===== config.mk =====
export PLATFORM = ihp-sg13g2
export DESIGN_NAME = instruction_iot601x
export DESIGN_NICKNAME = d
export VERILOG_FILES = /design/src/rtl/instruction_iot601x.sv
export SDC_FILE = /design/constraint.sdc
export NUM_CORES = 1
export LEC_CHECK = 0
export BUFFER_PORTS_ARGS = -buffer_cell sg13g2_buf_2
export CAP_MARGIN = 0
export CORE_MARGIN = 17
export CORE_UTILIZATION = 55
export DETAILED_ROUTE_END_ITERATION = 10
export GPL_ROUTABILITY_DRIVEN = 0
export PLACE_DENSITY_LB_ADDON = 0.3
export SLEW_MARGIN = 20
export SYNTH_ARGS = -nofsm -noshare
export SYNTH_HDL_FRONTEND = slang
export SYNTH_SLANG_ARGS = --single-unit

===== constraint.sdc =====
create_clock -name CLK -period 2 [get_ports CLK]
set_clock_uncertainty 0.2 [all_clocks]
set_input_delay 0.6 -clock CLK [delete_from_list [all_inputs] [get_ports CLK]]
set_output_delay 0.6 -clock CLK [all_outputs]
set_load 0.01 [all_outputs]

===== src/rtl/instruction_iot601x.sv =====
// Paper-tape reader IOT block (device 01).
// Decodes the 601x IOT group and models a reader with a byte buffer, a done flag and a
// fetch FSM that paces incoming bytes by READ_DELAY clocks.
module instruction_iot601x #(
   parameter int unsigned READ_DELAY = 16
) (
   input  logic        CLK,
   input  logic        RESET_N,
   input  logic        CLEAR,
   input  logic        EN,
   input  logic [2:0]  IR,
   input  logic        ck1,
   input  logic        ck2,
   input  logic        ck3,
   input  logic        ck4,
   input  logic        ck5,
   input  logic        ck6,
   input  logic [7:0]  rdr_data,
   input  logic        rdr_valid,
   output logic        rdr_ready,
   output logic [11:0] ACPTR,
   output logic        rot2ac,
   output logic        ac_ck,
   output logic        clr,
   output logic        pc_ck,
   output logic        done,
   output logic        irq
);

   localparam logic [7:0] DelayInit = 8'(READ_DELAY);

   typedef enum logic [1:0] {StIdle, StWait, StDelay} state_e;

   state_e      state_q, state_d;
   logic        flag_q, flag_d;
   logic        ie_q, ie_d;
   logic [7:0]  rbuf_q, rbuf_d;
   logic [7:0]  shadow_q, shadow_d;
   logic [7:0]  cnt_q, cnt_d;

   logic        iot_act;
   logic        ie_set;
   logic        rsf;
   logic        rrb;
   logic        rfc;
   logic        unused_ck;

   // IOT microcode decode; reset also blanks every IOT output.
   always_comb begin
      iot_act   = EN & RESET_N;
      ie_set    = iot_act & (IR == 3'b000) & ck1;
      rsf       = iot_act & IR[0] & ck1;
      rrb       = iot_act & IR[1] & ck2;
      rfc       = iot_act & IR[2] & ck3;
      unused_ck = ck4 ^ ck5;
   end

   // Combinational IOT outputs and reader status.
   always_comb begin
      pc_ck     = rsf & flag_q;
      rot2ac    = rrb;
      ac_ck     = rrb;
      ACPTR     = rrb ? {4'b0000, rbuf_q} : 12'h000;
      done      = iot_act & ck6;
      clr       = 1'b0;
      irq       = flag_q & ie_q;
      rdr_ready = (state_q == StWait);
   end

   // Next-state: IOT clears first, so a flag set by a completing fetch on the same edge wins;
   // CLEAR is applied last so it overrides everything.
   always_comb begin
      state_d  = state_q;
      flag_d   = flag_q;
      ie_d     = ie_q;
      rbuf_d   = rbuf_q;
      shadow_d = shadow_q;
      cnt_d    = cnt_q;

      if (ie_set) begin
         ie_d = 1'b1;
      end
      if (rrb || rfc) begin
         flag_d = 1'b0;
      end

      unique case (state_q)
         StIdle: begin
            if (rfc) begin
               state_d = StWait;
            end
         end
         StWait: begin
            if (rdr_valid) begin
               shadow_d = rdr_data;
               cnt_d    = DelayInit;
               state_d  = StDelay;
            end
         end
         StDelay: begin
            if (cnt_q == 8'd0) begin
               rbuf_d  = shadow_q;
               flag_d  = 1'b1;
               state_d = StIdle;
            end else begin
               cnt_d = cnt_q - 8'd1;
            end
         end
         default: begin
            state_d = StIdle;
         end
      endcase

      if (CLEAR) begin
         flag_d  = 1'b0;
         ie_d    = 1'b1;
         state_d = StIdle;
         cnt_d   = 8'd0;
      end
   end

   // State registers with asynchronous active-low reset.
   always_ff @(posedge CLK or negedge RESET_N) begin
      if (!RESET_N) begin
         state_q  <= StIdle;
         flag_q   <= 1'b0;
         ie_q     <= 1'b1;
         rbuf_q   <= 8'h00;
         shadow_q <= 8'h00;
         cnt_q    <= 8'h00;
      end else begin
         state_q  <= state_d;
         flag_q   <= flag_d;
         ie_q     <= ie_d;
         rbuf_q   <= rbuf_d;
         shadow_q <= shadow_d;
         cnt_q    <= cnt_d;
      end
   end

endmodule


; After elaboration in Yosys (flattened, before gate mapping)
; Index checks and enable logic that the tools add are counted.
; Widths: inputs -> output; s select.
[classes]
addsub = 1
eq_ne = 6
mux = 16
n_bitwise = 12
reduce_logical = 10
[op_table]
columns = cell, n
row1 = $mux 8, 4
row2 = $pmux 8 s2, 1
row3 = $and 1x1->1, 12
row4 = $ne 3x3->1 const B, 4
row5 = $logic_not 8->1, 1
row6 = $mux 2, 4
row7 = $sub 8x1->8 const B, 1
row8 = $mux 1, 6
row9 = $pmux 2 s3, 1
row10 = $reduce_and 3->1, 2
row11 = $reduce_and 2->1, 2
row12 = $logic_not 3->1, 1
row13 = $reduce_bool 3->1, 1
row14 = $eq 2x1->1 const B, 1
row15 = $eq 2x2->1 const B, 1
row16 = $logic_not 2->1, 1
row17 = $reduce_bool 2->1, 1
row18 = $logic_or 1x1->1, 1
[word_totals]
reg_bits = 28
inputBits = 22
out_inout_bits = 19
elab_cells = 51

; Longest topological paths before layout
; Gate-level depths: netlist of the first run.
[depth]
word_depth = 8
depth_mapped = 5
depth_no_buf = 4

; Worst setup path before layout of the first run
; No wires, ideal clock.
[synth_path]
path_type = input to output
start = input RESET_N
end = output ACPTR[0]
t_arrival_ns = 1.113
setup_slack_ns = 0.087
cell_stages = 4
path_buffers = 1
cell_sequence = and2_1 and3_1 buf_1 and2_1
[synth_via]
elab_chain_len = 4
[synth_rtl]
columns = item, line
row1 = start: declaration, 8  ; input logic RESET_N,
row2 = $and 1x1->1, 50  ; iot_act = EN & RESET_N;
row3 = $and 1x1->1 (2 in series), 53  ; rrb = iot_act & IR[1] & ck2;
row4 = named net ac_ck, 23  ; output logic ac_ck,
row5 = $mux 8, 63  ; ACPTR = rrb ? {4'b0000, rbuf_q} : 12'h000;
row6 = end: declaration, 21  ; output logic [11:0] ACPTR,
; The timed path passes the listed nets, and every way through them passes these cells.

; Worst setup path in the final report of the first run
[layout_path]
start = input EN
end = output ACPTR[3]
[layout_via]
elab_chain_len = 4
[layout_rtl]
columns = item, line
row1 = start: declaration, 10  ; input logic EN,
row2 = $and 1x1->1, 50
row3 = $and 1x1->1 (2 in series), 53
row4 = $mux 8, 63
; No other way between the ends.

==> metrics.yaml, run 1 <==
status: "complete, no violations"
register_area_mm2: 0.00132
critPathLaunchType: "input pin"
synth_common_cells: "sg13g2_dfrbpq_1 (27), sg13g2_mux2_1 (18), sg13g2_and2_1 (11)"
routed_wirelength_normalized_by_instance_count_um: 26.3
synthMostInstantiatedCell: "sg13g2_dfrbpq_1"
route.antenna.remaining_nets: 0
worst_r2r_path_depth: 5
maxClockFrequency_mhz: 513
core.rowCount: 17
vias: 985
clk_root_buffer_cell: "sg13g2_buf_2"
worst_setup_ep_type: "output port"
netlist_instances: 124
core_area_mm2: 0.00423
grt_antenna_before_repair: 0
dp.final_hpwl_um: 3450
leakagePower_uw: 0.108
num_io_pins: 41
worst_skew_pair.late_latency_ns: 0.20
synth.yosys.seq_area_share_pct: 54.7
setup.worst_path.class: "in -> out"
grt_first_pass_wirelength_um: 6870
synthFlopType: "sg13g2_dfrbpq_1"
cts_htree_levels: 2
route.detailed.vias_per_inst: 5.90
clock_sinks: 27
timing.max_cap.violations: 0
detailedRoute.firstPassIterationCount: 4
critical_path_peak_fanout: 8
power-per-cell-area_mw_per_mm2: 376
placed_cells: 160
cp.required_ns: 1.20
layoutNonFillerInstCount: 167
final-setup-viol-count: 0
critPathLaunch: "EN"
buffer_ports.inserted: 33
syn_avg_cell_area_um2: 19.5
fin_crit_sh_pct: 97.5
fin_nets: 190
min-delay-path-class: "reg -> reg"
clk_pin_slew_worst_paths_ns: 0.08
crit-reg2reg-launch: "cnt_q[0]$_DFFE_PN0P_"
grt_start_max_net_pins: 9
use_metal3_pct: 9.01
post_synth_main_area_contributors: "sg13g2_dfrbpq_1 (55%), sg13g2_mux2_1 (14%), sg13g2_and2_1 (4.1%)"
route.final.wire_length_um: 4400
ys_warn_count: 1
worstPathArrival_ns: 1.15
yosys.area.top_type_share_pct: 54.7
area_growth_pct: 16.1
drc_errors: 0
first_global_vias: 1092
die_w_um: 100
gr-usage-metal4_pct: 0
max_slew_violation_total_from_the_final_report: 0
grt_remaining_overflow: 0
yosys_register_bits: 27
synth_area_leader: "sg13g2_dfrbpq_1"
rsz0062_at_grt: "no"
top_usage_layer: "Metal2"
grt_util_metal2_pct: 18.1
floorplan.die_area_mm2: 0.0101
tap_cells: 0
setup.worst_path.end: "ACPTR[3]"
synthesis.area_mm2: 0.00242
die_h_um: 100
multiInputGateArea_um2: 954
clock_tree_from_tritoncts: "built"
worst_max_slew_pin_slew_ns: 0.391
ctsLongestPathBuffers: 2
relSlewSlack_pct: 84.4
drive_above_1_share_pct: 27.5
finalWorstPathRequiredPeriod_ns: 1.95
irDropWorstVdd_v: 0.00234
number_of_fillers_in_the_final_layout: 195
dp_worst_setup_slack_ns: -0.0291
finalHoldViolations: 0
initial_drc_count: 91
cts_inserted_buffers: 5
crit-reg2reg-capture: "rbuf_q[6]$_DFFE_PN0P_"
initial_utilization_pct: 57.2
n_antenna_cell: 0
drv_fanout: 0
yosys.cell_types.count: 29
finalWorstSetupSlack_ns: 0.0502
track_usage_pct: 6.48
setup.reg_to_reg.worst_slack_ns: 0.56
[worst min path at each step]
stage,cells past startpoint,start,endpoint
after detailed placement,1,state_q[1]$_DFFE_PN0P_,state_q[0]$_DFFE_PN0P_
final,1,state_q[1]$_DFFE_PN0P_,state_q[0]$_DFFE_PN0P_
after CTS,1,state_q[1]$_DFFE_PN0P_,state_q[0]$_DFFE_PN0P_
after global routing,1,state_q[1]$_DFFE_PN0P_,state_q[0]$_DFFE_PN0P_
after global placement,1,state_q[1]$_DFFE_PN0P_,state_q[0]$_DFFE_PN0P_
after floorplan,1,state_q[1]$_DFFE_PN0P_,state_q[0]$_DFFE_PN0P_
[per-stage QoR]
step	utilization (%)	cell area [um2]	power, uW	hold slack [ns]	TNS (ns)
final	66.4	2810	1050	0.109	0
after global routing	66.4	2810	1090	0.126	0
after CTS	65.8	2780	1060	0.108	0
after detailed placement	64.6	2730	909	0.0771	-0.185
after global placement	64.6	2730	902	0.0672	-0.103
after floorplan	-	2450	873	0.0591	0
[cells by family after synthesis]
kind of cell	after synthesis	share of synthesized area (%)
other	1	0.300
AOI/OAI and AO/OA	20	8.10
and+or+nand+nor	42	17.9
DFF	27	54.7
muxes	18	13.5
buffers and inverters	16	5.48
[state kept, by name (all words and copies together), names as in the netlist]
signal and flops:
rbuf_q 8, state_q 2, cnt_q 8, flag_q 1, shadow_q 8
[placed cells by master (no fill, tap or decap)]
master           count
sg13g2_nand2_1       1
sg13g2_or2_1         2
sg13g2_buf_2        39
sg13g2_mux2_1       18
sg13g2_tielo         5
sg13g2_nand3b_1      4
sg13g2_and2_1       11
sg13g2_and4_1        1
sg13g2_a21o_1        1
sg13g2_nand2_2       1
sg13g2_buf_8         2
sg13g2_a221oi_1      1
sg13g2_and3_2        1
sg13g2_nand2b_1      1
sg13g2_nor4_1        1
sg13g2_nor2b_1       3
sg13g2_nor3_1        3
sg13g2_or3_1         1
sg13g2_a22oi_1       3
sg13g2_buf_1         8
sg13g2_o21ai_1       7
sg13g2_inv_1         6
sg13g2_dfrbpq_1     27
sg13g2_nand3_1       3
sg13g2_nor4_2        2
sg13g2_a21oi_1       8
sg13g2_nor3_2        1
sg13g2_nor2_1        6
[worst max-delay path, cell delays in order]
cell and delay, ns:
sg13g2_buf_2 0.05, sg13g2_and2_1 0.08, sg13g2_and3_2 0.16, sg13g2_buf_8 0.09, sg13g2_and2_1 0.09, sg13g2_buf_2 0.08
[area by class of cell]
cell class / instances / area share, %
repair buffers: 44 / 14.7
inverters: 5 / 0.970
clock inverters: 1 / 0.194
flip-flops and latches: 27 / 47.2
tie cells: 5 / 1.29
multi-input cells: 80 / 34.0
clock buffers: 5 / 1.62
[where the power goes]
part	internal, uW	total, uW	switching, uW
Clock	52.0	160	108
Sequential	799	817	18.8
Combinational	46.8	77.5	30.6
[metal layers]
metal / routed length [um] / up-vias / part of all wire [%]
Metal1: - / 529 / -
Metal2: 2590 / 438 / 59
Metal3: 1750 / 18 / 40
Metal4: 56 / 0 / 1.3
Metal5: 0 / - / 0
[what timing repair did]
item                                    in CTS  in global routing
pin swaps                                    1                  1
hold buffers                                 0                  0
resized for setup                            1                  1
endpoints found under the setup margin       7                  7
setup buffers                                0                  1
(Power assumes the default switching activity.)
==> run 2, diff against run 1 <==
--- a/config.mk
+++ b/config.mk
@@ -7,8 +7,8 @@
 export LEC_CHECK = 0
 export BUFFER_PORTS_ARGS = -buffer_cell sg13g2_buf_2
 export CAP_MARGIN = 0
-export CORE_MARGIN = 17
-export CORE_UTILIZATION = 55
+export CORE_MARGIN = 24
+export CORE_UTILIZATION = 45
 export DETAILED_ROUTE_END_ITERATION = 10
 export GPL_ROUTABILITY_DRIVEN = 0
 export PLACE_DENSITY_LB_ADDON = 0.3
==> metrics.yaml, run 2 (synthesis results as in run 1) <==
min-delay-path-class: "reg -> reg"
worst_setup_ep_type: "output port"
drc_errors: 0  # unchanged
irDropWorstVdd_v: 0.00303  # +30%
die_w_um: 121  # +21%
worst_max_slew_pin_slew_ns: 0.276  # -0.114 ns
power-per-cell-area_mw_per_mm2: 391  # +3.9%
wl_metal3_um: 2150  # +23%
floorplan.die_area_mm2: 0.0147  # +46%
layoutNonFillerInstCount: 167  # unchanged
initial_drc_count: 40  # -56%
setup.worst_path.class: "in -> out"
timing.max_cap.violations: 0  # unchanged
status: "complete, no violations"
crit-reg2reg-launch: "cnt_q[2]$_DFFE_PN0P_"
worst_r2r_path_depth: 5  # unchanged
hold_slack_ns: 0.0973  # -0.0115 ns
grt_first_pass_wirelength_um: 6980  # +1.7%
drv_fanout: 0  # unchanged
cts_htree_levels: 2  # unchanged
wl_metal2_um: 2380  # -8.2%
n_antenna_cell: 0  # unchanged
fin_total_pwr_uw: 1110  # +4.8%
detailedRoute.firstPassIterationCount: 5  # +1
finalWorstSetupSlack_ns: 0.0465  # -0.00367 ns
die_h_um: 121  # +21%
relSlewSlack_pct: 89.0  # +4.6 points
hold_buffers: 0  # unchanged
dp_worst_setup_slack_ns: -0.000796  # +0.0283 ns
route.antenna.remaining_nets: 0  # unchanged
clk_pin_slew_worst_paths_ns: 0.05  # -0.03 ns
critPathLaunch: "EN"
route.detailed.vias_per_inst: 6.05  # +2.5%
critical_path_peak_fanout: 8  # unchanged
final-setup-viol-count: 0  # unchanged
core_area_mm2: 0.00496  # +17%
drive_above_1_share_pct: 26.3  # -1.2 points
setup.reg_to_reg.worst_slack_ns: 0.58  # +0.02 ns
worstPathArrival_ns: 1.15  # about the same
finalHoldViolations: 0  # unchanged
area_growth_pct: 17.0
core.rowCount: 18  # +1
num_io_pins: 41  # unchanged
tap_cells: 0  # unchanged
grt_start_max_net_pins: 9  # unchanged
max_slew_violation_total_from_the_final_report: 0  # unchanged
finalWorstPathRequiredPeriod_ns: 1.95  # +0.00367 ns
track_usage_pct: 4.48  # -2.0 points
clock_sinks: 27  # unchanged
initial_utilization_pct: 48.7  # -8.5 points
cts_inserted_buffers: 5  # unchanged
route.final.wire_length_um: 4620  # +5.0%
cp.required_ns: 1.20  # about the same
number_of_fillers_in_the_final_layout: 281  # +44%
worst_skew_pair.late_latency_ns: 0.19  # about the same
biggestRegsByFlops: "cnt_q x8, rbuf_q x8, shadow_q x8"
clk_root_buffer_cell: "sg13g2_buf_4"
rsz0062_at_grt: "no"
critPathLaunchType: "input pin"
final_common_cell: "sg13g2_buf_2"
dp.final_hpwl_um: 3750  # +8.8%
fin_setup_tns_ns: 0  # unchanged
grt_remaining_overflow: 0  # unchanged
setup.worst_path.end: "ACPTR[0]"
crit-reg2reg-capture: "rbuf_q[3]$_DFFE_PN0P_"
routed_wirelength_normalized_by_instance_count_um: 27.6  # +5.0%
maxClockFrequency_mhz: 512  # -0.19%
ctsLongestPathBuffers: 2  # unchanged
vias: 1010  # +2.5%
route.metal4.wl_um: 89  # +59%
grt_antenna_before_repair: 0  # unchanged
highest_count_cells_in_the_layout_ignoring_fill_and_taps: "sg13g2_buf_2 (32), sg13g2_dfrbpq_1 (27), sg13g2_mux2_1 (18), sg13g2_and2_1 (11), sg13g2_buf_1 (10)"
buffer_ports.inserted: 33  # unchanged
placed_cells: 161  # +0.63%
first_global_vias: 1031  # -5.6%
fin_crit_sh_pct: 97.7  # +0.18 points
fin_nets: 190  # unchanged
clock_tree_from_tritoncts: "built"
leakagePower_uw: 0.148  # +36%
==> run 2: changes by cell type in the layout (fill, tap and decap cells not counted) <==
cell          before  now
sg13g2_buf_1       8   10
sg13g2_buf_4       0    5
sg13g2_buf_2      39   32
==> run 2: timing repair <==
item | in CTS | in global routing
setup buffers | 0 | 0
gates resized for setup | 0 | 2
pin swaps | 1 | 2
setup endpoints to repair | 2 | 7
==> run 2: final cells by class <==
type                       instances  area (um2)  share of cell area, %
timing repair buffer              44         410                   14.5
multi-input combinational         80         954                   33.7
tie                                5        36.3                   1.28
inverter                           5        27.2                  0.962
clock buffer                       5        72.6                   2.57
sequential                        27        1320                   46.8
clock inverter                     1        5.44                  0.192
==> run 2: worst min path at each step <==
stage	start	to	slack [ns]	depth (start not counted)
4_1_cts	state_q[1]$_DFFE_PN0P_	state_q[0]$_DFFE_PN0P_	0.1	1
5_1_grt	state_q[1]$_DFFE_PN0P_	state_q[0]$_DFFE_PN0P_	0.11	1
3_5_place_dp	state_q[1]$_DFFE_PN0P_	state_q[0]$_DFFE_PN0P_	0.08	1
6_report	state_q[1]$_DFFE_PN0P_	state_q[0]$_DFFE_PN0P_	0.1	1
2_1_floorplan	state_q[1]$_DFFE_PN0P_	state_q[0]$_DFFE_PN0P_	0.06	1
3_3_place_gp	state_q[1]$_DFFE_PN0P_	state_q[0]$_DFFE_PN0P_	0.07	1
==> run 2: per-stage QoR <==
| stage | util, % | cell area (um2) |
|---|---|---|
| 3_5_place_dp | 55.1 | 2740 |
| 2_1_floorplan | - | 2450 |
| 3_3_place_gp | 55.1 | 2740 |
| 5_1_grt | 57.0 | 2830 |
| 6_report | 57.0 | 2830 |
| 4_1_cts | 56.7 | 2810 |
==> run 2: layer usage <==
layer / up-vias / GRT usage [%] / part of all wire (%)
Metal5: - / 0 / 0
Metal1: 531 / - / -
Metal3: 22 / 7.05 / 47
Metal4: 0 / 0 / 1.9
Metal2: 457 / 11.4 / 52
==> run 2: critical path, cell delays in order <==
cell	delay, ns
sg13g2_buf_2	0.05
sg13g2_and2_1	0.09
sg13g2_and3_2	0.16
sg13g2_buf_8	0.09
sg13g2_and2_1	0.08
sg13g2_buf_2	0.09
==> run 2: power breakdown <==
group          internal, uW  total, uW  switching [uW]
clock network          94.1        206             112
logic                  46.6       75.9            29.2
registers               805        823            18.9
==> run 3, diff against run 2 <==
--- a/config.mk
+++ b/config.mk
@@ -6,7 +6,6 @@
 export NUM_CORES = 1
 export LEC_CHECK = 0
 export BUFFER_PORTS_ARGS = -buffer_cell sg13g2_buf_2
-export CAP_MARGIN = 0
 export CORE_MARGIN = 24
 export CORE_UTILIZATION = 45
 export DETAILED_ROUTE_END_ITERATION = 10
==> constraint.sdc (replaced) <==
create_clock -name CLK -period 2.5 [get_ports CLK]
set_clock_uncertainty 0.2 [all_clocks]
set_input_delay 0.75 -clock CLK [delete_from_list [all_inputs] [get_ports CLK]]
set_output_delay 0.75 -clock CLK [all_outputs]
set_load 0.01 [all_outputs]
==> metrics.yaml, run 3 (synthesis results as in run 1) <==
status: "complete, no violations"
grt_first_pass_wirelength_um: 7140  # +2.2%
num_io_pins: 41  # unchanged
finalHoldViolations: 0  # unchanged
rsz0062_at_grt: "no"
relSlewSlack_pct: 89.5  # +0.53 points
die_h_um: 121  # unchanged
max_slew_violation_total_from_the_final_report: 0  # unchanged
final-setup-viol-count: 0  # unchanged
gr-usage-metal4_pct: 0  # unchanged
drc_errors: 0  # unchanged
setup.worst_path.end: "ACPTR[7]"
wl_metal3_um: 2110  # -1.7%
drive_above_1_share_pct: 26.1  # -0.29 points
setup.reg_to_reg.worst_slack_ns: 1.10  # +0.52 ns
post_cts_resize_count: 0  # unchanged
critPathLaunch: "RESET_N"
min-delay-path-class: "reg -> reg"
worst_r2r_path_depth: 5  # unchanged
fin_setup_tns_ns: 0  # unchanged
initial_utilization_pct: 48.7  # unchanged
buffer_ports.inserted: 33  # unchanged
fin_crit_sh_pct: 95.6
final_common_cell: "sg13g2_buf_2"
cts_htree_levels: 2  # unchanged
detailedRoute.firstPassIterationCount: 4  # -1
n_antenna_cell: 0  # unchanged
critPathLaunchType: "input pin"
clock_tree_from_tritoncts: "built"
wl_metal2_um: 2500  # +5.3%
cts_inserted_buffers: 5  # unchanged
crit-reg2reg-capture: "rbuf_q[4]$_DFFE_PN0P_"
worst_skew_pair.late_latency_ns: 0.19  # about the same
hold_buffers: 0  # unchanged
tap_cells: 0  # unchanged
first_global_vias: 1045  # +1.4%
fin_total_pwr_uw: 878  # -21%
clock_sinks: 27  # unchanged
route.metal4.wl_um: 41  # -54%
cp.required_ns: 1.55  # +0.35 ns
grt_antenna_before_repair: 0  # unchanged
routed_wirelength_normalized_by_instance_count_um: 28.2  # +2.1%
leakagePower_uw: 0.149  # +0.93%
worst_max_slew_pin_slew_ns: 0.263  # -0.0132 ns
route.final.wire_length_um: 4660  # +0.91%
highest_count_cells_in_the_layout_ignoring_fill_and_taps: "sg13g2_buf_2 (34), sg13g2_dfrbpq_1 (27), sg13g2_mux2_1 (18), sg13g2_and2_1 (11)"
core_area_mm2: 0.00496  # unchanged
route.antenna.remaining_nets: 0  # unchanged
crit-reg2reg-launch: "cnt_q[0]$_DFFE_PN0P_"
floorplan.die_area_mm2: 0.0147  # unchanged
initial_drc_count: 61  # +53%
clk_pin_slew_worst_paths_ns: 0.05  # about the same
fin_nets: 188  # -1.1%
drv_fanout: 0  # unchanged
grt_util_metal2_pct: 11.4  # +0.065 points
route.detailed.vias_per_inst: 5.96  # -1.5%
track_usage_pct: 4.51  # +0.028 points
worstPathArrival_ns: 1.44  # +0.29 ns
grt_remaining_overflow: 0  # unchanged
irDropWorstVdd_v: 0.00182  # -40%
clk_root_buffer_cell: "sg13g2_buf_4"
biggestRegsByFlops: "cnt_q x8, rbuf_q x8, shadow_q x8"
vias: 983  # -2.7%
power-per-cell-area_mw_per_mm2: 315  # -19%
ctsLongestPathBuffers: 2  # unchanged
timing.max_cap.violations: 0  # unchanged
area_growth_pct: 15.2
worst_setup_ep_type: "output port"
setup.worst_path.class: "in -> out"
top_usage_layer: "Metal2"
use_metal3_pct: 7.09  # +0.050 points
core.rowCount: 18  # unchanged
maxClockFrequency_mhz: 418
critical_path_peak_fanout: 8  # unchanged
post-cts-setup-buffer-count: 0  # unchanged
dp.final_hpwl_um: 3790  # +0.98%
finalWorstPathRequiredPeriod_ns: 2.39
die_w_um: 121  # unchanged
grt_start_max_net_pins: 9  # unchanged
[run 3: worst min path at each step]
stage / start / endpoint / slack [ns] / cells past startpoint
after detailed placement: state_q[1]$_DFFE_PN0P_ / state_q[0]$_DFFE_PN0P_ / 0.08 / 1
after global placement: state_q[1]$_DFFE_PN0P_ / state_q[0]$_DFFE_PN0P_ / 0.07 / 1
after floorplan: state_q[1]$_DFFE_PN0P_ / state_q[0]$_DFFE_PN0P_ / 0.06 / 1
after CTS: state_q[1]$_DFFE_PN0P_ / state_q[0]$_DFFE_PN0P_ / 0.1 / 1
after global routing: state_q[1]$_DFFE_PN0P_ / state_q[0]$_DFFE_PN0P_ / 0.12 / 1
final: state_q[1]$_DFFE_PN0P_ / state_q[0]$_DFFE_PN0P_ / 0.09 / 1
[run 3: routing by layer]
metal	vias to the layer above	share of wire [%]
Metal1	529	-
Metal5	-	0
Metal4	0	0.88
Metal2	444	54
Metal3	10	45
[run 3: final cells by class]
cell class              instances  area [um2]
clock inverters                 1        5.44
clock buffers                   5        72.6
inverters                       5        27.2
tie cells                       5        36.3
fillers                       280        2180
multi-input cells              80         954
flip-flops and latches         27        1320
repair buffers                 42         367
[run 3: power by group]
group | internal (uW) | total [uW] | switching (uW)
Sequential | 644 | 659 | 15.3
Clock | 75.1 | 161 | 85.9
Combinational | 35.3 | 58.0 | 22.7
[run 3: per-stage QoR]
step | instance area (um2) | setup slack, ns | utilization (%) | hold WS [ns] | cells
6_report | 2790 | 0.110 | 56.1 | 0.0934 | 165
5_1_grt | 2790 | 0.0270 | 56.1 | 0.118 | 165
4_1_cts | 2790 | 0.0913 | 56.1 | 0.0993 | 165
3_5_place_dp | 2710 | 0.0963 | 54.5 | 0.0822 | 159
3_3_place_gp | 2710 | 0.140 | 54.5 | 0.0683 | 159
2_1_floorplan | 2450 | 0.287 | - | 0.0591 | 128
[run 3: critical path, cell delays in order]
cell           delay, ns
sg13g2_buf_2        0.06
sg13g2_and2_1       0.12
sg13g2_and3_1       0.17
sg13g2_buf_2        0.13
sg13g2_and2_1       0.11
sg13g2_buf_2        0.09
